This run uses the IHP SG13G2 PDK with a modified .lib file. The gates' delay, capacitance and power values were changed, so the results differ from those of the original IHP SG13G2. The other PDK files (.lef, .gds, wire RC) are unchanged.

**config.mk**
```make
export PLATFORM = ihp-sg13g2
export DESIGN_NAME = instr_fetch_unit
export DESIGN_NICKNAME = d
export VERILOG_FILES = /design/src/rtl/mips_pkg.sv /design/src/rtl/fetch_queue.sv /design/src/rtl/instr_fetch_unit.sv
export SDC_FILE = /design/constraint.sdc
export NUM_CORES = 1
export LEC_CHECK = 0
export BUFFER_PORTS_ARGS = -buffer_cell sg13g2_buf_1
export CORE_ASPECT_RATIO = 2
export CORE_MARGIN = 20
export CORE_UTILIZATION = 41
export CTS_BUF_LIST = sg13g2_buf_4 sg13g2_buf_8
export CTS_CLUSTER_SIZE = 8
export DETAILED_ROUTE_END_ITERATION = 12
export LIB_FILES = /design/modified/sg13g2_stdcell_typ_1p20V_25C.lib
export SETUP_SLACK_MARGIN = 0.2
export SLEW_MARGIN = 20
export SYNTH_ARGS = -nofsm -noshare
export SYNTH_HDL_FRONTEND = slang
export SYNTH_SLANG_ARGS = --single-unit
```
**constraint.sdc**
```tcl
create_clock -name clk -period 2.1 [get_ports clk]
set_input_delay 0.105 -clock clk [delete_from_list [all_inputs] [get_ports clk]]
set_output_delay 0.105 -clock clk [all_outputs]
set_load 0.01 [all_outputs]
```
**src/rtl/mips_pkg.sv**
```systemverilog
// Shared MIPS pipeline definitions: widths, opcodes and the fetch queue entry.
package mips_pkg;

  localparam int WORD = 32;
  localparam int OPC  = 6;

  localparam logic [OPC-1:0] OPC_RTYPE = 6'b000000;
  localparam logic [OPC-1:0] OPC_ADDI  = 6'b001000;
  localparam logic [OPC-1:0] OPC_ANDI  = 6'b001100;
  localparam logic [OPC-1:0] OPC_LW    = 6'b100011;
  localparam logic [OPC-1:0] OPC_SW    = 6'b101011;

  localparam logic [WORD-1:0] NOP_WORD = 32'h0000_0000;

  typedef struct packed {
    logic [WORD-1:0] instr;
    logic [WORD-1:0] pc4;
  } fetch_entry_t;

endpackage

```
**src/rtl/fetch_queue.sv**
```systemverilog
// In-order FIFO of fetched words paired with their PC+4; flush empties it.
module fetch_queue
  import mips_pkg::*;
#(
  parameter int QDEPTH = 2,
  localparam int CW = $clog2(QDEPTH) + 1
) (
  input  logic         clk,
  input  logic         reset_n,
  input  logic         flush,
  input  logic         push,
  input  logic         pop,
  input  fetch_entry_t push_data,
  output fetch_entry_t head,
  output logic [CW-1:0] count,
  output logic         empty
);

  localparam int PW = $clog2(QDEPTH);

  fetch_entry_t mem [QDEPTH];
  logic [PW-1:0] wr_ptr;
  logic [PW-1:0] rd_ptr;

  assign head  = mem[rd_ptr];
  assign empty = (count == '0);

  always_ff @(posedge clk) begin
    if (push) mem[wr_ptr] <= push_data;
  end

  // Pointers wrap naturally because QDEPTH is a power of two.
  always_ff @(posedge clk) begin
    if (!reset_n || flush) begin
      wr_ptr <= '0;
      rd_ptr <= '0;
      count  <= '0;
    end else begin
      assert (!(push && !pop && (count == CW'(QDEPTH))));
      assert (!(pop && (count == '0)));
      if (push) wr_ptr <= wr_ptr + 1'b1;
      if (pop)  rd_ptr <= rd_ptr + 1'b1;
      case ({push, pop})
        2'b10:   count <= count + 1'b1;
        2'b01:   count <= count - 1'b1;
        default: count <= count;
      endcase
    end
  end

endmodule

```
**src/rtl/instr_fetch_unit.sv**
```systemverilog
// IF stage: PC, credit-limited fetch to instruction memory, in-order return
// queue and the IF/ID register with stall and redirect handling.
module instr_fetch_unit
  import mips_pkg::*;
#(
  parameter logic [WORD-1:0] PC_RESET = 32'h0000_0000,
  parameter int              QDEPTH   = 2
) (
  input  logic            clk,
  input  logic            reset_n,
  output logic            imem_req,
  output logic [WORD-1:0] imem_addr,
  input  logic            imem_ready,
  input  logic            imem_rvalid,
  input  logic [WORD-1:0] imem_rdata,
  input  logic            stall,
  input  logic            redirect,
  input  logic [WORD-1:0] redirect_pc,
  output logic            if_valid,
  output logic [WORD-1:0] if_instr,
  output logic [OPC-1:0]  if_opcode,
  output logic [WORD-1:0] if_pc4
);

  localparam int CW = $clog2(QDEPTH) + 1;
  localparam logic [CW-1:0] DEPTH_C = CW'(QDEPTH);

  logic [WORD-1:0] pc;
  logic [WORD-1:0] resp_pc4;
  logic [WORD-1:0] target;
  logic [CW-1:0]   outstanding;
  logic [CW-1:0]   drop;
  logic [CW-1:0]   q_count;
  logic            q_empty;
  fetch_entry_t    q_head;
  fetch_entry_t    q_in;
  logic            issue, accept, drop_dec, load_ifid, pop, push, bypass;

  // A request may only go out if its response is guaranteed a queue slot.
  assign imem_req  = reset_n && !redirect && ((outstanding + q_count) < DEPTH_C);
  assign imem_addr = pc;
  assign issue     = imem_req && imem_ready;
  assign accept    = imem_rvalid && (drop == '0);
  assign drop_dec  = imem_rvalid && (drop != '0);
  assign load_ifid = !stall && !redirect;
  assign pop       = load_ifid && !q_empty;
  assign bypass    = load_ifid && q_empty && accept;
  assign push      = accept && !bypass && !redirect;
  assign target    = redirect_pc & ~32'h3;
  assign q_in      = '{instr: imem_rdata, pc4: resp_pc4};
  assign if_opcode = if_instr[WORD-1 -: OPC];

  fetch_queue #(.QDEPTH(QDEPTH)) u_queue (
    .clk       (clk),
    .reset_n   (reset_n),
    .flush     (redirect),
    .push      (push),
    .pop       (pop),
    .push_data (q_in),
    .head      (q_head),
    .count     (q_count),
    .empty     (q_empty)
  );

  // Requests still in flight at a redirect become drop credits for stale data.
  always_ff @(posedge clk) begin
    if (!reset_n) begin
      pc          <= PC_RESET;
      resp_pc4    <= PC_RESET + 32'd4;
      outstanding <= '0;
      drop        <= '0;
    end else if (redirect) begin
      pc          <= target;
      resp_pc4    <= target + 32'd4;
      outstanding <= '0;
      drop        <= drop - CW'(drop_dec) + outstanding + CW'(issue) - CW'(accept);
    end else begin
      if (issue)  pc       <= pc + 32'd4;
      if (accept) resp_pc4 <= resp_pc4 + 32'd4;
      outstanding <= outstanding + CW'(issue) - CW'(accept);
      drop        <= drop - CW'(drop_dec);
    end
  end

  always_ff @(posedge clk) begin
    if (!reset_n) begin
      if_valid <= 1'b0;
      if_instr <= NOP_WORD;
      if_pc4   <= '0;
    end else if (redirect) begin
      if_valid <= 1'b0;
      if_instr <= NOP_WORD;
    end else if (!stall) begin
      if (!q_empty) begin
        if_valid <= 1'b1;
        if_instr <= q_head.instr;
        if_pc4   <= q_head.pc4;
      end else if (accept) begin
        if_valid <= 1'b1;
        if_instr <= imem_rdata;
        if_pc4   <= resp_pc4;
      end else begin
        if_valid <= 1'b0;
        if_instr <= NOP_WORD;
      end
    end
  end

endmodule

```
**ihp-sg13g2_excerpts/config.mk**
```make
# From ihp-sg13g2/config.mk (excerpt)
# The design's config.mk overrides what is set with ?=.
export DONT_USE_CELLS += \
sg13g2_lgcp_1 \
sg13g2_sighold \
sg13g2_slgcp_1 \
sg13g2_dfrbp_2
export MIN_ROUTING_LAYER    ?= Metal2
export MAX_ROUTING_LAYER    ?= Metal5
```
**ihp-sg13g2_excerpts/tech.lef**
```lef
# From ihp-sg13g2/lef/sg13g2_tech.lef (excerpt)
LAYER Metal2
  TYPE ROUTING ;
  DIRECTION VERTICAL ;
  PITCH 0.48 ;
  WIDTH 0.20 ;
END Metal2
LAYER Metal3
  TYPE ROUTING ;
  DIRECTION HORIZONTAL ;
  PITCH 0.42 ;
  WIDTH 0.20 ;
END Metal3
LAYER Metal4
  TYPE ROUTING ;
  DIRECTION VERTICAL ;
  PITCH 0.48 ;
  WIDTH 0.20 ;
END Metal4
LAYER Metal5
  TYPE ROUTING ;
  DIRECTION HORIZONTAL ;
  PITCH 0.42 ;
  WIDTH 0.20 ;
END Metal5
# From ihp-sg13g2/lef/sg13g2_stdcell.lef (excerpt)
SITE CoreSite
  CLASS CORE ;
  SIZE 0.48 BY 3.78 ;
END CoreSite
```
**ihp-sg13g2_excerpts/setRC.tcl**
```tcl
# From ihp-sg13g2/setRC.tcl (excerpt)
# Resistance in kohm and capacitance in pF, per um of wire. Final timing uses extracted values instead.
set_layer_rc -layer Metal2 -resistance 2.53519E-03 -capacitance 1.69121E-04
set_layer_rc -layer Metal3 -resistance 1.54329E-03 -capacitance 1.82832E-04
set_layer_rc -layer Metal4 -resistance 6.31424E-04 -capacitance 1.66454E-04
set_layer_rc -layer Metal5 -resistance 6.84051E-04 -capacitance 8.57431E-05
set_wire_rc -signal -resistance 2.07259E-03 -capacitance 1.73072E-04
set_wire_rc -clock -resistance 2.48603E-03 -capacitance 1.44812E-04
```
**ihp-sg13g2_excerpts/modified/cells.lib**
```liberty
/* modified .lib: these are not the original PDK's values */
/* Excerpt of the modified library that the flow read. It holds, for a selection of cell families,
   the type with the most instances after synthesis of the first run. Some cells of the worst setup
   path after layout of the first run are included. Some of that path's arcs have their delay table,
   with only the index points near the path's slews and loads. Further tables are examples, with
   their first few index points only. Everything else is left out. */
/* /design/modified/sg13g2_stdcell_typ_1p20V_25C.lib (modified) */
library (sg13g2_stdcell_typ_1p20V_25C) {
  delay_model : table_lookup;
  capacitive_load_unit (1,pf);
  leakage_power_unit : "1pW";
  time_unit : "1ns";
  voltage_unit : "1V";
  nom_voltage : 1.2;
  power_lut_template (POWER_7x7ds1) {
    variable_1 : input_transition_time;
    variable_2 : total_output_net_capacitance;
  }
  lu_table_template (TIMING_DELAY_7x7ds1) {
    variable_1 : input_net_transition;
    variable_2 : total_output_net_capacitance;
  }
  power_lut_template (passive_POWER_7x1ds1) {
    variable_1 : input_transition_time;
  }
  cell (sg13g2_a21oi_1) {
    area : 9.072;
    cell_leakage_power : 130.504;
    pin (Y) {
      direction : "output";
      function : "!((A1*A2)+B1)";
      max_capacitance : 0.3;
      timing () {
        related_pin : "A2";
        timing_sense : negative_unate;
        timing_type : combinational;
        cell_fall (TIMING_DELAY_7x7ds1) {
          index_1 ("0.0966, 0.174, 0.3294");
          index_2 ("0.001, 0.0234");
          values ( \
            "0.0877555, 0.212455", \
            "0.110662, 0.251587", \
            "0.142521, 0.316121" \
          );
        }
      }
    }
    pin (A1) {
      direction : "input";
      capacitance : 0.00403865;
      rise_capacitance : 0.00400113;
      fall_capacitance : 0.00407617;
    }
    pin (A2) {
      direction : "input";
      capacitance : 0.00408632;
      rise_capacitance : 0.0041484;
      fall_capacitance : 0.00402423;
    }
    pin (B1) {
      direction : "input";
      capacitance : 0.00385691;
      rise_capacitance : 0.00395139;
      fall_capacitance : 0.00376244;
    }
  }
  cell (sg13g2_and2_1) {
    area : 9.072;
    cell_leakage_power : 218.8;
    pin (X) {
      direction : "output";
      function : "(A*B)";
      max_capacitance : 0.3;
    }
    pin (A) {
      direction : "input";
      capacitance : 0.00239001;
      rise_capacitance : 0.00239171;
      fall_capacitance : 0.0023883;
    }
    pin (B) {
      direction : "input";
      capacitance : 0.00238395;
      rise_capacitance : 0.00243413;
      fall_capacitance : 0.00233378;
    }
  }
  cell (sg13g2_and4_1) {
    area : 14.5152;
    pin (X) {
      direction : "output";
      function : "(A*B*C*D)";
      max_capacitance : 0.3;
      timing () {
        related_pin : "A";
        timing_sense : positive_unate;
        timing_type : combinational;
        cell_rise (TIMING_DELAY_7x7ds1) {
          index_1 ("0.0186, 0.0966, 0.174, 0.3294");
          index_2 ("0.001, 0.0234");
          values ( \
            "0.202534, 0.350037", \
            "0.256071, 0.404795", \
            "0.299796, 0.450153", \
            "0.365811, 0.519753" \
          );
        }
      }
    }
    pin (A) {
      direction : "input";
      capacitance : 0.00222758;
      rise_capacitance : 0.00221502;
      fall_capacitance : 0.00224015;
    }
    pin (B) {
      direction : "input";
      capacitance : 0.00234604;
      rise_capacitance : 0.00237844;
      fall_capacitance : 0.00231363;
    }
    pin (C) {
      direction : "input";
      capacitance : 0.00234172;
      rise_capacitance : 0.00238287;
      fall_capacitance : 0.00230057;
    }
    pin (D) {
      direction : "input";
      capacitance : 0.0023492;
      rise_capacitance : 0.00239923;
      fall_capacitance : 0.00229916;
    }
  }
  cell (sg13g2_buf_1) {
    area : 7.2576;
    cell_leakage_power : 140.103;
    pin (X) {
      direction : "output";
      function : "A";
      max_capacitance : 0.3;
    }
    pin (A) {
      direction : "input";
      capacitance : 0.00230866;
      rise_capacitance : 0.00233858;
      fall_capacitance : 0.00227873;
    }
  }
  cell (sg13g2_buf_2) {
    area : 9.072;
    pin (X) {
      direction : "output";
      function : "A";
      max_capacitance : 0.6;
      timing () {
        related_pin : "A";
        timing_sense : positive_unate;
        timing_type : combinational;
        cell_rise (TIMING_DELAY_7x7ds1) {
          index_1 ("0.0966, 0.174, 0.3294");
          index_2 ("0.001, 0.0468, 0.078");
          values ( \
            "0.101924, 0.179548, 0.2272", \
            "0.128329, 0.207568, 0.255292", \
            "0.166543, 0.250392, 0.297339" \
          );
        }
      }
    }
    pin (A) {
      direction : "input";
      capacitance : 0.00267165;
      rise_capacitance : 0.00271626;
      fall_capacitance : 0.00262703;
    }
  }
  cell (sg13g2_dfrbpq_1) {
    area : 48.9888;
    cell_leakage_power : 546.252;
    pin (Q) {
      direction : "output";
      function : "IQ";
      max_capacitance : 0.3;
      timing () {
        related_pin : "CLK";
        timing_sense : non_unate;
        timing_type : rising_edge;
        cell_rise (TIMING_DELAY_7x7ds1) {
          index_1 ("0.0186, 0.0966, 0.174");
          index_2 ("0.001, 0.0234");
          values ( \
            "0.248536, 0.352274", \
            "0.308274, 0.412926", \
            "0.349088, 0.453548" \
          );
        }
      }
    }
    pin (CLK) {
      direction : "input";
      capacitance : 0.0025758;
      rise_capacitance : 0.0027615;
      fall_capacitance : 0.00235916;
      internal_power () {
        rise_power (passive_POWER_7x1ds1) {
          index_1 ("0.0186, 0.0966, 0.174");
          values ( \
            "0.00729089, 0.00703593, 0.00705335" \
          );
        }
      }
    }
    pin (D) {
      direction : "input";
      capacitance : 0.00132025;
      rise_capacitance : 0.00131086;
      fall_capacitance : 0.00132964;
    }
    pin (RESET_B) {
      direction : "input";
      capacitance : 0.00473059;
      rise_capacitance : 0.00473983;
      fall_capacitance : 0.00472289;
    }
    ff (IQ,IQN) {
      clear : "RESET_B'";
      clocked_on : "CLK";
      next_state : "D";
    }
  }
  cell (sg13g2_inv_1) {
    area : 5.4432;
    cell_leakage_power : 117.186;
    pin (Y) {
      direction : "output";
      function : "!(A)";
      max_capacitance : 0.3;
      timing () {
        related_pin : "A";
        timing_sense : negative_unate;
        timing_type : combinational;
        cell_rise (TIMING_DELAY_7x7ds1) {
          index_1 ("0.0186, 0.0966, 0.174");
          index_2 ("0.001, 0.0234, 0.039");
          values ( \
            "0.0298188, 0.123101, 0.185799", \
            "0.0577584, 0.1847, 0.249896", \
            "0.071716, 0.233493, 0.306294" \
          );
        }
      }
    }
    pin (A) {
      direction : "input";
      capacitance : 0.0028101;
      rise_capacitance : 0.00286082;
      fall_capacitance : 0.0027594;
    }
  }
  cell (sg13g2_mux2_1) {
    area : 18.144;
    cell_leakage_power : 253.729;
    pin (X) {
      direction : "output";
      function : "(!S*A0)+(S*A1)";
      max_capacitance : 0.3;
      timing () {
        related_pin : "A0";
        timing_sense : positive_unate;
        timing_type : combinational;
        cell_rise (TIMING_DELAY_7x7ds1) {
          index_1 ("0.0186, 0.0966");
          index_2 ("0.001, 0.0234");
          values ( \
            "0.0816506, 0.154637", \
            "0.118354, 0.191684" \
          );
        }
      }
      internal_power () {
        related_pin : "S";
        rise_power (POWER_7x7ds1) {
          index_1 ("0.0186, 0.0966, 0.174");
          index_2 ("0.001, 0.0234");
          values ( \
            "0.0105291, 0.0109705", \
            "0.0104231, 0.0108422", \
            "0.0103869, 0.0107239" \
          );
        }
      }
    }
    pin (A0) {
      direction : "input";
      capacitance : 0.00261372;
      rise_capacitance : 0.00265363;
      fall_capacitance : 0.0025738;
    }
    pin (A1) {
      direction : "input";
      capacitance : 0.00271153;
      rise_capacitance : 0.00275129;
      fall_capacitance : 0.00267178;
    }
    pin (S) {
      direction : "input";
      capacitance : 0.00474729;
      rise_capacitance : 0.00479079;
      fall_capacitance : 0.00470379;
    }
  }
  cell (sg13g2_nand2_1) {
    area : 7.2576;
    cell_leakage_power : 146.242;
    pin (Y) {
      direction : "output";
      function : "!(A*B)";
      max_capacitance : 0.3;
      internal_power () {
        related_pin : "B";
        rise_power (POWER_7x7ds1) {
          index_1 ("0.0186, 0.0966");
          index_2 ("0.001, 0.0234");
          values ( \
            "0.00153452, 0.00165058", \
            "0.00141451, 0.0015435" \
          );
        }
      }
    }
    pin (A) {
      direction : "input";
      capacitance : 0.00349198;
      rise_capacitance : 0.00354244;
      fall_capacitance : 0.00344151;
    }
    pin (B) {
      direction : "input";
      capacitance : 0.00360353;
      rise_capacitance : 0.0037462;
      fall_capacitance : 0.00346084;
    }
  }
  cell (sg13g2_nand4_1) {
    area : 10.8864;
    pin (Y) {
      direction : "output";
      function : "!(A*B*C*D)";
      max_capacitance : 0.3;
      timing () {
        related_pin : "D";
        timing_sense : negative_unate;
        timing_type : combinational;
        cell_fall (TIMING_DELAY_7x7ds1) {
          index_1 ("0.0186, 0.0966, 0.174");
          index_2 ("0.001, 0.0234, 0.039");
          values ( \
            "0.0978884, 0.30785, 0.452458", \
            "0.128377, 0.342182, 0.487216", \
            "0.14927, 0.369854, 0.515523" \
          );
        }
      }
    }
    pin (A) {
      direction : "input";
      capacitance : 0.00347395;
      rise_capacitance : 0.00351199;
      fall_capacitance : 0.00343589;
    }
    pin (B) {
      direction : "input";
      capacitance : 0.00364251;
      rise_capacitance : 0.00375945;
      fall_capacitance : 0.00352556;
    }
    pin (C) {
      direction : "input";
      capacitance : 0.00366517;
      rise_capacitance : 0.00379749;
      fall_capacitance : 0.00353286;
    }
    pin (D) {
      direction : "input";
      capacitance : 0.0036292;
      rise_capacitance : 0.00377674;
      fall_capacitance : 0.00348168;
    }
  }
  cell (sg13g2_nor2_1) {
    area : 7.2576;
    cell_leakage_power : 125.214;
    pin (Y) {
      direction : "output";
      function : "!(A+B)";
      max_capacitance : 0.3;
    }
    pin (A) {
      direction : "input";
      capacitance : 0.00367922;
      rise_capacitance : 0.00364474;
      fall_capacitance : 0.00371371;
    }
    pin (B) {
      direction : "input";
      capacitance : 0.00353206;
      rise_capacitance : 0.00362125;
      fall_capacitance : 0.00344286;
    }
  }
  cell (sg13g2_nor4_2) {
    area : 21.7728;
    pin (Y) {
      direction : "output";
      function : "!(A+B+C+D)";
      max_capacitance : 0.6;
      timing () {
        related_pin : "C";
        timing_sense : negative_unate;
        timing_type : combinational;
        cell_rise (TIMING_DELAY_7x7ds1) {
          index_1 ("0.0186, 0.0966");
          index_2 ("0.001, 0.0468");
          values ( \
            "0.160107, 0.641385", \
            "0.201539, 0.687101" \
          );
        }
      }
    }
    pin (A) {
      direction : "input";
      capacitance : 0.00696824;
      rise_capacitance : 0.00688774;
      fall_capacitance : 0.00704873;
    }
    pin (B) {
      direction : "input";
      capacitance : 0.00691776;
      rise_capacitance : 0.00689677;
      fall_capacitance : 0.00693874;
    }
    pin (C) {
      direction : "input";
      capacitance : 0.00686319;
      rise_capacitance : 0.00689718;
      fall_capacitance : 0.0068292;
    }
    pin (D) {
      direction : "input";
      capacitance : 0.0066961;
      rise_capacitance : 0.0069196;
      fall_capacitance : 0.0064726;
    }
  }
  cell (sg13g2_o21ai_1) {
    area : 9.072;
    cell_leakage_power : 168.431;
    pin (Y) {
      direction : "output";
      function : "!((A1+A2)*B1)";
      max_capacitance : 0.3;
      timing () {
        related_pin : "A1";
        timing_sense : negative_unate;
        timing_type : combinational;
        cell_rise (TIMING_DELAY_7x7ds1) {
          index_1 ("0.0186, 0.0966");
          index_2 ("0.001, 0.0234");
          values ( \
            "0.125662, 0.420419", \
            "0.179255, 0.48134" \
          );
        }
      }
    }
    pin (A1) {
      direction : "input";
      capacitance : 0.00451788;
      rise_capacitance : 0.004642;
      fall_capacitance : 0.00439375;
    }
    pin (A2) {
      direction : "input";
      capacitance : 0.0044764;
      rise_capacitance : 0.0047269;
      fall_capacitance : 0.0042259;
    }
    pin (B1) {
      direction : "input";
      capacitance : 0.0043009;
      rise_capacitance : 0.00442149;
      fall_capacitance : 0.00418032;
    }
  }
  cell (sg13g2_or2_1) {
    area : 9.072;
    cell_leakage_power : 139.023;
    pin (X) {
      direction : "output";
      function : "(A+B)";
      max_capacitance : 0.3;
      timing () {
        related_pin : "A";
        timing_sense : positive_unate;
        timing_type : combinational;
        cell_rise (TIMING_DELAY_7x7ds1) {
          index_1 ("0.0186, 0.0966, 0.174");
          index_2 ("0.001, 0.0234");
          values ( \
            "0.064258, 0.139469", \
            "0.106625, 0.182432", \
            "0.133947, 0.210745" \
          );
        }
      }
    }
    pin (A) {
      direction : "input";
      capacitance : 0.00246875;
      rise_capacitance : 0.0024593;
      fall_capacitance : 0.00247819;
    }
    pin (B) {
      direction : "input";
      capacitance : 0.00229712;
      rise_capacitance : 0.00234896;
      fall_capacitance : 0.00224527;
    }
  }
  cell (sg13g2_tiehi) {
    area : 7.2576;
    cell_leakage_power : 92.9058;
    pin (L_HI) {
      direction : "output";
      function : "1";
    }
  }
  cell (sg13g2_xnor2_1) {
    area : 14.5152;
    cell_leakage_power : 290.203;
    pin (Y) {
      direction : "output";
      function : "!(A^B)";
      max_capacitance : 0.3;
      timing () {
        related_pin : "A";
        timing_sense : non_unate;
        timing_type : combinational;
        cell_rise (TIMING_DELAY_7x7ds1) {
          index_1 ("0.0186, 0.0966");
          index_2 ("0.001, 0.0234, 0.039");
          values ( \
            "0.0620116, 0.212513, 0.315036", \
            "0.0934091, 0.249185, 0.352122" \
          );
        }
      }
    }
    pin (A) {
      direction : "input";
      capacitance : 0.00708346;
      rise_capacitance : 0.00712527;
      fall_capacitance : 0.00704164;
    }
    pin (B) {
      direction : "input";
      capacitance : 0.00641127;
      rise_capacitance : 0.00643811;
      fall_capacitance : 0.00638443;
    }
  }
}
```
(results with the modified .lib)
== Word level (Yosys, flattened, before mapping) ==
Memories as Yosys holds them, arrays and structs flattened. A register that Yosys moved wholly into a read port is not among the register bits.
Index checks and enable logic that the tools add are counted.

* Bits in registers: 137
* Bits in writable memories: 128
* Input port bits: 70
* Logic and storage cells: 74
* Memories: 1

* Add/sub/neg operators: 14
* Magnitude comparators: 1
* Equal/unequal tests: 3
* Mux-type cells: 16
* Bitwise operators: 3
* Reductions and logical operators: 25

{| class="wikitable"
|+ Memories
! name !! words !! bits a word !! rd ports !! clocked after Yosys merged registers in !! write ports !! RTL line !! source
|-
| u_queue.mem || 2 || 64 || 1 || 1 || 1 || fetch_queue.sv:21 || <nowiki>fetch_entry_t mem [QDEPTH];</nowiki>
|}

{| class="wikitable"
|+ Operators by type and width
! kind !! count
|-
| 32-bit 2-to-1 mux || 8
|-
| 32-bit by 3-bit adder with 32-bit output (second input constant) || 3
|-
| 1-bit logical AND || 11
|-
| 2-bit nonzero test || 4
|-
| 1-bit 2-to-1 mux || 6
|-
| 2-bit by 1-bit subtractor with 2-bit output || 3
|-
| 1-bit zero test || 5
|-
| 2-bit by 1-bit adder with 2-bit output || 2
|-
| 2-bit adder || 2
|-
| 2-bit zero test || 2
|-
| 2-bit one-hot mux with 2 select lines || 1
|-
| 1-bit NOT || 3
|-
| 3-bit AND reduction || 1
|-
| 1-bit adder (second input constant) || 2
|-
| 2-bit by 1-bit adder with 2-bit output (second input constant) || 1
|-
| 2-bit by 1-bit equality test with 1-bit output (second input constant) || 1
|-
| 2-bit equality test (second input constant) || 1
|-
| 2-bit less-than comparator (second input constant) || 1
|-
| 2-bit 2-to-1 mux || 1
|-
| 2-bit by 1-bit inequality test with 1-bit output (second input constant) || 1
|-
| 2-bit OR reduction || 1
|-
| 2-bit by 1-bit subtractor with 2-bit output (second input constant) || 1
|-
| 1-bit logical OR || 1
|}

== Depth between registers and ports, before layout ==
Gate-level depths: netlist of the first run.

* Word-level depth: 9
* Gate-level depth with buffers: 10
* Depth with buffers taken out: 6

== Hierarchy ==
From an unflattened synthesis of the first run, not the netlist that was laid out.

* Cells, all modules: 1409
* Area, all modules: 25945.2 sq um

{| class="wikitable"
|+ Modules (own cells, without submodules)
! module !! instances !! cells each !! area each (sq um) !! seq. area each (sq um)
|-
| instr_fetch_unit || 1 || 1042 || 15236.7 || 6319.6
|-
| fetch_queue || 1 || 367 || 10708.6 || 6515.5
|}

== Worst setup path after synthesis of the first run ==
Ideal clock, no wire load.

* Path kind: flip-flop to flip-flop
* From: reg pc[3] (netlist: imem_addr[3])
* To: reg pc[31] (netlist: imem_addr[31])
* Setup time: 0.234 ns
* Data arrival time: 2.124 ns
* Required time: 1.866 ns
* Setup slack: -0.259 ns
* Stages on the path, launching flop included: 8
* Buffers on the path: 1
* Cell sequence: dfrbpq_1 and4_1 buf_2 nand4_1 nor4_1 nand3_1 xor2_1 o21ai_1

* Longest elaborated chain between the ends: 3

{| class="wikitable"
|+ RTL lines
! item !! RTL line !! source
|-
| start, declared || instr_fetch_unit.sv:28 || <nowiki>logic [WORD-1:0] pc;</nowiki>
|-
| start signal, assigned || instr_fetch_unit.sv:73 || <nowiki>pc <= target;</nowiki>
|-
| start signal, assigned || instr_fetch_unit.sv:78 || <nowiki>if (issue) pc <= pc + 32'd4;</nowiki>
|-
| 32-bit by 3-bit adder with 32-bit output || instr_fetch_unit.sv:78 ||
|-
| 32-bit 2-to-1 mux || instr_fetch_unit.sv:78 ||
|-
| 32-bit 2-to-1 mux || instr_fetch_unit.sv:72 || <nowiki>end else if (redirect) begin</nowiki>
|}

Every way passes these cells. The select of a mux whose other input is x is not followed.
A chain may end at the register's enable or synchronous reset.

== Worst setup path after layout of the first run ==
* From: reg pc[21] (netlist: imem_addr[21])
* To: reg pc[30] (netlist: imem_addr[30])

Same word-level chain as after synthesis.

== Use of the excerpt's cells after synthesis of the first run ==
{| class="wikitable"
|+ Cells by type
! cell !! count !! area of all instances (sq um)
|-
| dfrbpq_1 || 256 || 12541.1
|-
| nand2_1 || 169 || 1226.5
|-
| mux2_1 || 159 || 2884.9
|-
| a21oi_1 || 134 || 1215.6
|-
| buf_1 || 124 || 899.9
|-
| o21ai_1 || 93 || 843.7
|-
| nor2_1 || 88 || 638.7
|-
| xnor2_1 || 30 || 435.5
|-
| inv_1 || 24 || 130.6
|-
| nand4_1 || 19 || 206.8
|-
| and2_1 || 19 || 172.4
|-
| buf_2 || 15 || 136.1
|-
| or2_1 || 8 || 72.6
|-
| and4_1 || 5 || 72.6
|-
| nor4_2 || 1 || 21.8
|-
| tiehi || 1 || 7.3
|-
| other types (19) || 320 || 3343.9
|-
| all cells || 1465 || 24849.9
|}

== Slew, load and delay along the final worst setup path of the first run ==
Extracted parasitics: loads include the wires, and delays are computed at the effective capacitance, not at the whole load.

* Path kind: flip-flop to flip-flop
* Clock arrival at the launching flip-flop: 0.3240 ns

{| class="wikitable"
|+ Arc by arc
! cell !! timing arc !! transitions !! wire delay to the input (ns) !! input transition (ns) !! load (pF) !! cell delay (ns)
|-
| dfrbpq_1 || CLK to Q || rise to rise || 0.0000 || 0.0375 || 0.0206 || 0.3537
|-
| and4_1 || A to X || rise to rise || 0.0003 || 0.1444 || 0.0090 || 0.3362
|-
| nand4_1 || D to Y || rise to fall || 0.0001 || 0.1089 || 0.0060 || 0.1795
|-
| buf_2 || A to X || fall to fall || 0.0001 || 0.1494 || 0.0178 || 0.1492
|-
| nor4_2 || C to Y || fall to rise || 0.0005 || 0.0467 || 0.0041 || 0.2076
|-
| buf_2 || A to X || rise to rise || 0.0000 || 0.2073 || 0.0156 || 0.1621
|-
| buf_1 || A to X || rise to rise || 0.0000 || 0.0530 || 0.0102 || 0.0996
|-
| a21oi_2 || A1 to Y || rise to fall || 0.0001 || 0.0552 || 0.0064 || 0.0742
|-
| o21ai_1 || A1 to Y || fall to rise || 0.0001 || 0.0733 || 0.0057 || 0.2261
|-
| a21oi_1 || A2 to Y || rise to fall || 0.0000 || 0.1750 || 0.0021 || 0.1175
|}

* Data arrival time: 2.2311 ns
* Required time: 2.2273 ns
* Setup slack: -0.0038 ns

(results with the modified .lib)
==> impl_results.md, run 1 <==
- Status: finished with violations
- Violated checks: negative setup slack
- Cts bufs inserted: 41
- Chip height: 388 microns
- All-Layer GR Usage: 8.48%
- Tmin final: 2.10 ns
- Post-route clock period utilization: 100%
- Fin nets: 2227
- Pre-Repair DR Iteration Count: 5
- Clock sink total: 256
- Synth Warn #: 1
- Worst Path Required: between 2 and 2.5 ns
- Die X: around 210 microns
- # fillers: 3329
- Setup crit end kind: flip-flop
- Max-Cap Viols: 0
- Rows: 91
- Worst Setup Path Type: reg2reg
- Gp weighted congestion: 0.519
- Final antenna-violating net count: 0
- Vias in the first global route: approximately 12000
- Mapped Area: around 25000 sq um
- Final setup margin: -0.00381 ns
- NetSw: approximately 2.2 mW
- Synth top area share: 50.5%
- WL/cell: 24.7 microns
- Register area share after synthesis: 50.5%
- Worst Path Max Fanout: 4
- Area occupied by multi-input gates: 11500 sq um
- Residual DRC count: 0
- Synth-to-layout area growth: 29.4%
- Area contributors post-synth: dfrbpq_1 50%, mux2_1 12%, nand2_1 4.9%
- Setup Skew: about 0.01 ns
- Core ar.: 59800 sq um
- Internal power: approximately 7.3 mW
- Largest net degree at the start of global routing: 9
- CTS Buffer Depth: 3
- Die Area: 83100 sq um
- CTS tree: built
- Count of state elements after synthesis: between 200 and 300
- Leakage: 2900 nW
- CP Data Arrival Time: about 2.2 ns
- Max-fanout violation count: 0
- Via count: 12100
- HP Class: in2reg
- Vias per inst: 5.59
- # setup viols final: 2
- Slew @ Worst Pin: 0.313 ns
- Starting density of the core: 41.6%
- Initial antenna violation count: 0
- Root Driver: buf_8
- IO buf count: 167
- Max_slew headroom: around 87%
- Switching share of power: about 23%
- Pwr dens: between 200 and 300 nW/um^2
- Yosys top cell by area: dfrbpq_1
- Most instantiated library cell after synthesis: dfrbpq_1
- Total I/O pin count: 174
- Sequential cell area: ~13000 sq um
- Synth unique cells: 35
- ANT cells: 0
- Share of post-route cells with drive strength above 1: roughly 12%
- Placement Cell Area: 29700 sq um
- Startpoint type of the worst setup path: flip-flop
- Logic pwr share: 16.3%
- Number of H-tree levels: 3
- Count of pins over their slew limit: 0
- Tapcell Cnt: 0
- Routed WL: 53300 microns
- VDD IR max: 5610 uV
- Setup TNS: -0.00580 ns
- Main flop type after synthesis: dfrbpq_1
- Fin area: 32200 sq um
- Sequential share of power: 53.6%
- GRT Residual Overflow: 0
- Syn Area/Cell: approximately 17 sq um
- Cells after Synth: about 1500
- Clock Pin Slew Worst Setup and Hold Paths: 0.04 ns
- Fmax: 475 MHz
- First-pass GRT wire length: 81500 microns
- Initial DRC count: roughly 620
- Synth cell count leaders: 256 x dfrbpq_1, 169 x nand2_1, 159 x mux2_1
- Fin. Hold Viols: 0
- Hpwl dp: 42500 microns
- Clock latency on the worst-skew pair: 0.32 ns
- Clk pwr share: 30.0%
- RSZ-0062 raised after global routing: true
==> cells in the final DEF (no fill, tap or decap), types with 4 or more instances in the layout <==
master         instances
a221oi_1               8
o21ai_1               93
dlygate4sd3_1          4
nor2_1                82
tielo                  4
nand3_1               47
nor2_2                 9
or2_1                  8
a21o_1                10
nand2b_1              44
and4_1                 4
nand4_1               19
or4_1                  5
xor2_1                 6
a21oi_2               17
buf_16                 7
dfrbpq_1             244
a21oi_1              117
buf_8                 79
nand3b_1              12
tiehi                256
nor2b_2                4
xnor2_1               30
buf_1                398
dfrbpq_2              12
nor3_1                15
buf_4                 26
nor2b_1               60
buf_2                 60
nand2_2               11
nor4_2                22
nor3_2                13
and3_1                10
inv_1                 24
and2_1                17
nand2_1              159
a22oi_1               50
mux2_1               159
==> state kept, by name, indices dropped and copies added (netlist names), named ones only <==
register,flops
drop,2
if_instr,32
if_pc4,30
if_valid,1
imem_addr,30
outstanding,2
resp_pc4,30
u_queue.count,2
u_queue.mem,124
u_queue.rd_ptr,1
u_queue.wr_ptr,1
==> critical path, cell delays in order (launching register included) <==
cell	delay, ns
dfrbpq_1	0.35
and4_1	0.34
nand4_1	0.18
buf_2	0.15
nor4_2	0.21
buf_2	0.16
buf_1	0.10
a21oi_2	0.07
o21ai_1	0.23
a21oi_1	0.12
==> path summary, 6_finish.rpt <==
| path | start | end | slack (ns) | depth (start not counted) |
|---|---|---|---|---|
| worst max-delay path | imem_addr[21] | imem_addr[30] | -0.004 | 9 |
| worst min-delay path | imem_rdata[11] | u_queue.mem[1][43] | 0.04 | 2 |
| worst max register to register | imem_addr[21] | imem_addr[30] | -0.004 | 9 |
| worst min register to register | u_queue.mem[0][23] | u_queue.mem[0][23] | 0.45 | 1 |
==> layout make-up <==
cell class	instances	area share, %
clock buffers	41	3.01
inverters	24	0.406
multi-input cells	1041	35.8
flip-flops and latches	256	39.1
tie cells	260	5.87
repair buffers	533	15.8
==> stage by stage <==
stage	hold WS [ns]	power, mW	setup slack (ns)	utilization, %	instances
3_5_place_dp	0.370	6.62	-0.0798	49.7	2047
2_1_floorplan	0.263	6.15	-0.133	-	1723
5_1_grt	0.00884	10.0	-0.135	53.8	2155
3_3_place_gp	0.360	6.57	-0.0486	49.7	2047
6_report	0.0399	9.53	-0.00381	53.8	2155
4_1_cts	0.000396	9.55	-0.0133	52.5	2119
==> power by group through the flow <==
stage	sequential [mW]	clock (mW)	combinational, mW
6_report	5.11	2.86	1.55
5_1_grt	5.16	3.13	1.72
4_1_cts	5.11	2.94	1.50
3_5_place_dp	5.16	0	1.46
3_3_place_gp	5.14	0	1.43
2_1_floorplan	5.10	0	1.04
==> metal layers <==
| metal | vias up | global-route usage, % | wire length (microns) |
|---|---|---|---|
| Metal5 | - | 0 | 0 |
| Metal4 | 0 | 0.737 | 2570 |
| Metal2 | 5329 | 22.8 | 30100 |
| Metal1 | 6418 | - | - |
| Metal3 | 307 | 11.6 | 20600 |
==> kinds of logic after synthesis <==
| kind of cell | count (synthesis) | synth area share, % |
|---|---|---|
| xor+xnor | 36 | 2.10 |
| buf+inv | 166 | 5.07 |
| simple gates | 551 | 19.2 |
| flops | 256 | 50.5 |
| mux | 159 | 11.6 |
| compound gates | 295 | 11.4 |
| other cells | 2 | 0.0584 |
==> what timing repair did <==
| action | in CTS | in global routing |
|---|---|---|
| resized for setup | 69 | 86 |
| setup buffers | 27 | 36 |
| hold buffers | 4 | 0 |
| pin swaps | 50 | 65 |
| hold endpoints to repair | 5 | 0 |
| setup endpoints to repair | 220 | 191 |
No activity file was read; power rests on OpenSTA's default activity.
==> run 2, diff against run 1 <==
SETUP_SLACK_MARGIN = 0.15   (was 0.2)
SYNTH_HIERARCHICAL = 1   (was not set)
(results with the modified .lib)
==> run 2 against run 1 <==
Compared with the run above: the flow still finishes with violations (negative setup slack); synthesized cell count decreased by 3.8%; hold slack got worse by 0.0099 ns; cell count up 2.1%; clock skew rose by 0.0045 ns; sequential power is essentially flat; final area is 9.0% higher; worst setup slack worse by 0.12 ns; critical endpoint is now imem_addr[23].
==> impl_results.md, run 2 <==
- Largest register by flop count: u_queue/mem
- Fin. Hold Viols: 0
- Worst path cell trace: nand4_1, buf_2, nor4_2, buf_2, and4_1, buf_2, and3_2, or3_2, and3_1
- Worst Setup Path Type: reg2reg
- Max-fanout violation count: 0
- Main flop type after synthesis: dfrbpq_1
- Commonest non-fill, non-tap cell in the layout: buf_1
- Max_slew headroom: 79.0%
- Most instantiated library cell after synthesis: dfrbpq_1
- Crit-path max cell delay: 0.30 ns
- Count of pins over their slew limit: 0
- VDD IR max: 7940 uV
- Vias per inst: 5.67
- Residual DRC count: 0
- First-pass GRT wire length: 87300 microns
- Tapcell Cnt: 0
- Max-Cap Viols: 0
- Mapped Area: roughly 26000 sq um
- Hold WS: 0.0300 ns
- Clock latency on the worst-skew pair: 0.35 ns
- HP Class: in2reg
- Status: finished with violations
- Initial DRC count: 621
- Count of state elements after synthesis: 262
- Die X: ~220 microns
- Synth unique cells: 38
- Register area share after synthesis: between 40% and 50%
- Fin area: roughly 35000 sq um
- Share of post-route cells with drive strength above 1: 17.1%
- Compound-Gate Fraction of Synth Area: 8.73%
- Setup crit end kind: flip-flop
- Cts bufs inserted: 42
- CP Data Arrival Time: 2.37 ns
- Core ar.: approximately 62000 sq um
- Pwr dens: 290 nW/um^2
- Worst Path Required: 2.25 ns
- Slew @ Worst Pin: 0.525 ns
- Simple-gate share of the synthesized area: 18.4%
- Total power: 10.2 mW
- Yosys top cell by area: dfrbpq_1
- WL/cell: around 26 microns
- Synth-to-layout area growth: 35.1%
- Pre-Repair DR Iteration Count: 5
- Routed WL: 57600 microns
- RSZ-0062 raised after global routing: true
- Leakage: 2950 nW
- ANT cells: 0
- Commonest non-fill, non-tap cells in the layout: 397 x buf_1, 262 x tiehi, 248 x dfrbpq_1, 215 x mux2_1, 103 x buf_8
- Multiplexer area fraction after synthesis: between 10% and 20%
- IO buf count: approximately 170
- Die Area: between 80000 and 90000 sq um
- Root Driver: buf_8
- Number of H-tree levels: 3
- Clock sink total: 262
- # fillers: about 3300
- Number of flip-flops in the largest register: 128
- Initial antenna violation count: 0
- Violated checks: negative setup slack
- Starting density of the core: 41.6%
- Synth cell count leaders: 262 x dfrbpq_1, 215 x mux2_1, 117 x nor2_1
- Syn Area/Cell: 18.4 sq um
- Final setup margin: -0.120 ns
- Vias in the first global route: 12600
- Synth top area share: between 40% and 50%
- Chip height: 396 microns
- Slowest stage cell, crit path: dfrbpq_2
- Largest registers: u_queue/mem: 128 flops, if_instr: 32 flops, if_pc4: 32 flops
- GRT Residual Overflow: 0
- Crit path buf inv count: 3
- Tmin final: 2.22 ns
- Setup Skew: between 0.01 and 0.015 ns
- Post-route clock period utilization: 106%
- # setup viols final: 19
- Fin nets: ~2300
- Synth Warn #: 4
- Gp weighted congestion: 0.530
- Main combinational cell family by area after synthesis: simple AND/OR/NAND/NOR gates
- All-Layer GR Usage: 8.69%
- Via count: 12500
- Hpwl dp: ~45000 microns
- Cell family with most CP delay: simple AND/OR/NAND/NOR gates
- Final antenna-violating net count: 0
- Most frequent CP cell: buf_2
- Largest net degree at the start of global routing: 9
- Fmax: around 450 MHz
- Placement Cell Area: 30700 sq um
- Rows: 93
- Total I/O pin count: 174
- Area contributors post-synth: dfrbpq_1 49%, mux2_1 15%, a21oi_1 3.5%
- Worst Path Max Fanout: 3
- Cells after Synth: 1409
- XOR/XNOR Fraction of Synth Area: about 2.3%
- Startpoint type of the worst setup path: flip-flop
- CTS Buffer Depth: 3
- Clock Pin Slew Worst Setup and Hold Paths: 0.04 ns
- CTS tree: built
[run 2: layer usage]
| metal | vias up | wire length [microns] | GRT usage (%) |
|---|---|---|---|
| Metal5 | - | 11 | 0 |
| Metal3 | 386 | 22900 | 12.2 |
| Metal4 | 3 | 3200 | 0.666 |
| Metal1 | 6514 | - | - |
| Metal2 | 5567 | 31500 | 23.3 |
[run 2: worst paths after layout]
path,start,endpoint,slack [ns],cells after the start
worst max register to register,imem_addr[5],imem_addr[23],-0.12,9
worst max-delay path,imem_addr[5],imem_addr[23],-0.12,9
worst min register to register,u_queue/mem[0][42],u_queue/mem[0][42],0.45,1
worst min-delay path,imem_rdata[11],u_queue/mem[0][43],0.03,2
[run 2: kinds of logic after synthesis]
family | after synthesis
xor gates and xnor gates | 42
DFF | 262
other | 3
muxes | 219
buffers and inverters | 144
AOI/OAI and AO/OA | 215
and+or+nand+nor | 524
[run 2: worst register-to-register path, stage delays in order (launching register included)]
cell	delay [ns]
dfrbpq_2	0.30
nand4_1	0.18
buf_2	0.14
nor4_2	0.20
buf_2	0.16
and4_1	0.29
buf_2	0.14
and3_2	0.30
or3_2	0.13
and3_1	0.19
[run 2: per-stage QoR]
step                util [%]  setup WS (ns)  TNS (ns)  cells
finish                  56.2         -0.120     -1.02   2200
global placement        49.1         -0.169     -1.30   2027
detailed placement      49.1         -0.150     -2.34   2028
CTS                     52.5         -0.106    -0.514   2133
global route            56.2         -0.204     -4.53   2200
floorplan                  -         -0.486     -8.93   1674
[run 2: what timing repair did]
action / 4_1_cts / 5_1_grt
endpoints found under the setup margin: 209 / 224
setup buffers: 34 / 61
hold buffers: 20 / 6
cloned: 0 / 0
gates resized for setup: 68 / 232
endpoints found under the hold margin: 31 / 10
pin swaps: 44 / 76
[run 2: final cells by class]
type                       instances  area [sq um]  share of cell area [%]
sequential                       262         12900                    36.7
multi-input combinational       1000         12300                    35.0
timing repair buffer             604          6740                    19.2
tie                              268          1950                    5.55
clock buffer                      49          1160                    3.30
inverter                          15          88.9                   0.254
clock inverter                     2          10.9                  0.0310
[run 2: report_power, final]
part | internal (mW) | switching (mW)
sequential | 4.95 | 0.186
combinational | 0.975 | 0.767
clock | 1.99 | 1.28
total | 7.92 | 2.24
==> run 3, diff against run 2 <==
BUFFER_PORTS_ARGS = -buffer_cell sg13g2_buf_2   (was -buffer_cell sg13g2_buf_1)
CORE_UTILIZATION = 26   (was 41)
HOLD_SLACK_MARGIN = 0.08   (was not set)
(results with the modified .lib)
==> run 3 against run 2 <==
Compared with the run above: the run still ends with negative setup slack unresolved; worst setup slack got worse by 0.12 ns; sequential power about the same; critical path depth increased by 2; register-to-register slack got worse by 0.12 ns; routed wire length increased by 7.9%; clock power increased by 2%; clock-buffer cell count unchanged; sequential share of layout area decreased by 0.86 points; sequential cell count unchanged.
==> impl_results.md, run 3 (same netlist as run 2, synthesis figures left out) <==
- Core ar.: 98700 sq um
- Final cell count without fillers: 2199
- Gr busiest metal: Metal2
- Slowest stage cell, crit path: and4_2
- Slew @ Worst Pin: 0.413 ns
- Number of H-tree levels: 3
- Clock Pin Slew Worst Setup and Hold Paths: 0.04 ns
- Die X: 263 microns
- Residual DRC count: 0
- Final Core Density: a little over a third
- Tapcell Cnt: 0
- Pre-Repair DR Iteration Count: 5
- Initial DRC count: 643
- DP Cell Count: 1997
- Largest net degree at the start of global routing: 9
- First-pass GRT wire length: 91700 microns
- Cts bufs inserted: 43
- Tmin final: 2.34 ns
- Largest registers: u_queue/mem: 128 flops, if_instr: 32 flops, if_pc4: 32 flops
- Post-place setup slack: -0.353 ns
- Crit-path max cell delay: 0.40 ns
- Most frequent CP cell: buf_2
- Internal power: 7.99 mW
- NetSw: 2.32 mW
- Die Area: 128000 sq um
- Final setup margin: -0.235 ns
- # fillers: 6217
- Clock sink total: 262
- Max-fanout violation count: 0
- Setup TNS: -2.32 ns
- Crit path buf inv count: 6
- GRT Residual Overflow: 0
- Pwr dens: 287 nW/um^2
- WL Metal3: approximately 25000 microns
- Setup crit end kind: flip-flop
- Fin nets: around 2300
- Cell family with most CP delay: simple AND/OR/NAND/NOR gates
- Startpoint type of the worst setup path: flip-flop
- Root Driver: buf_8
- Synth-to-layout area growth: 38.4%
- Gp weighted congestion: 0.513
- Total power: 10.3 mW
- CTS Buffer Depth: 3
- Metal2 global-route usage: 16.4%
- ANT cells: 0
- Metal4 usage: 0.432%
- Clk pwr share: between 30% and 40%
- WL/cell: 28.3 microns
- Fmax: 428 MHz
- VDD IR max: around 5300 uV
- Commonest non-fill, non-tap cells in the layout: 262 x tiehi, 248 x dfrbpq_1, 232 x buf_1, 217 x buf_2, 215 x mux2_1
- Initial antenna violation count: 1
- Metal2 wire length: 34700 microns
- IO buf count: 169
- Logic pwr share: 17.8%
- Chip height: 487 microns
- GRT Metal3 Usage: under 10%
- Share of post-route cells with drive strength above 1: between 20 and 25%
- CTS tree: built
- Routed WL: between 60000 and 70000 microns
- Worst Path Max Fanout: 4
- Worst path cell trace: nand4_1, buf_2, nor4_2, buf_2, and4_2, buf_2, buf_8, buf_16, a221oi_1, inv_1, and3_1
- CP Data Arrival Time: 2.45 ns
- Status: finished with violations
- # setup viols final: 23
- All-Layer GR Usage: 6.16%
- Vias per inst: 5.73
- Clock latency on the worst-skew pair: ~0.34 ns
- Post-route clock period utilization: 111%
- HP Class: in2reg
- Number of flip-flops in the largest register: 128
- Total I/O pin count: roughly 170
- Starting density of the core: 26.3%
- Commonest non-fill, non-tap cell in the layout: tiehi
- Leakage: approximately 6500 nW
- Routed length on Metal4: between 2000 and 3000 microns
- Max_slew headroom: 83.5%
- Worst Path Required: approximately 2.2 ns
- Rows: 117
- Final antenna-violating net count: 0
- Vias in the first global route: 12700
- Fin. Hold Viols: 0
- Count of pins over their slew limit: 0
- RSZ-0062 raised after global routing: true
- Switching share of power: 22.5%
- Worst Setup Path Type: reg2reg
- Via count: between 10000 and 15000
- Sequential share of power: 49.9%
- Max-Cap Viols: 0
- Violated checks: negative setup slack
- Largest register by flop count: u_queue/mem
- Setup Skew: 0.0111 ns
- Hpwl dp: approximately 48000 microns
[run 3: power groups by stage]
stage / sequential (mW) / clock, mW / combinational [mW]
after floorplan: 5.16 / 0 / 1.08
after global placement: 5.17 / 0 / 1.47
after detailed placement: 5.20 / 0 / 1.50
after CTS: 5.15 / 3.40 / 1.63
after global routing: 5.19 / 3.60 / 1.99
final: 5.15 / 3.33 / 1.84
[run 3: cell type report]
cell class / instances / area [sq um] / area share (%)
clock buffers: 49 / 1160 / 3.22
clock inverters: 4 / 29.0 / 0.0809
inverters: 15 / 88.9 / 0.248
multi-input cells: 1000 / 12300 / 34.3
flip-flops and latches: 262 / 12900 / 35.8
tie cells: 268 / 1950 / 5.42
repair buffers: 601 / 7510 / 20.9
[run 3: path summary, 6_finish.rpt]
check	from	end	slack (ns)	cells past startpoint
setup reg to reg	imem_addr[5]	imem_addr[20]	-0.24	11
setup / recovery	imem_addr[5]	imem_addr[20]	-0.24	11
hold reg to reg	u_queue/mem[0][29]	u_queue/mem[0][29]	0.45	1
hold / removal	redirect_pc[31]	resp_pc4[31]	0.14	3
[run 3: what timing repair did]
action,4_1_cts,5_1_grt
pin swaps,65,72
setup endpoints to repair,207,241
gates resized for setup,92,231
setup buffers,44,64
hold buffers,39,2
hold endpoints to repair,70,2
[run 3: stage by stage]
stage,cell area [sq um],hold WS [ns]
detailed placement,30700,0.355
finish,35900,0.139
floorplan,28400,0.263
global route,35900,0.0712
CTS,33500,0.0948
global placement,30700,0.349
[run 3: routing by layer]
metal   up-vias  part of all wire (%)
Metal1     6528                     -
Metal2     5680                    56
Metal3      388                    40
Metal4        2                   4.6
Metal5        -                0.0016
[run 3: worst min-delay path, delay by kind of cell]
family                 cells  cell delay [ns]
AND/OR/NAND/NOR            2             0.21
buffers and inverters      1             0.09
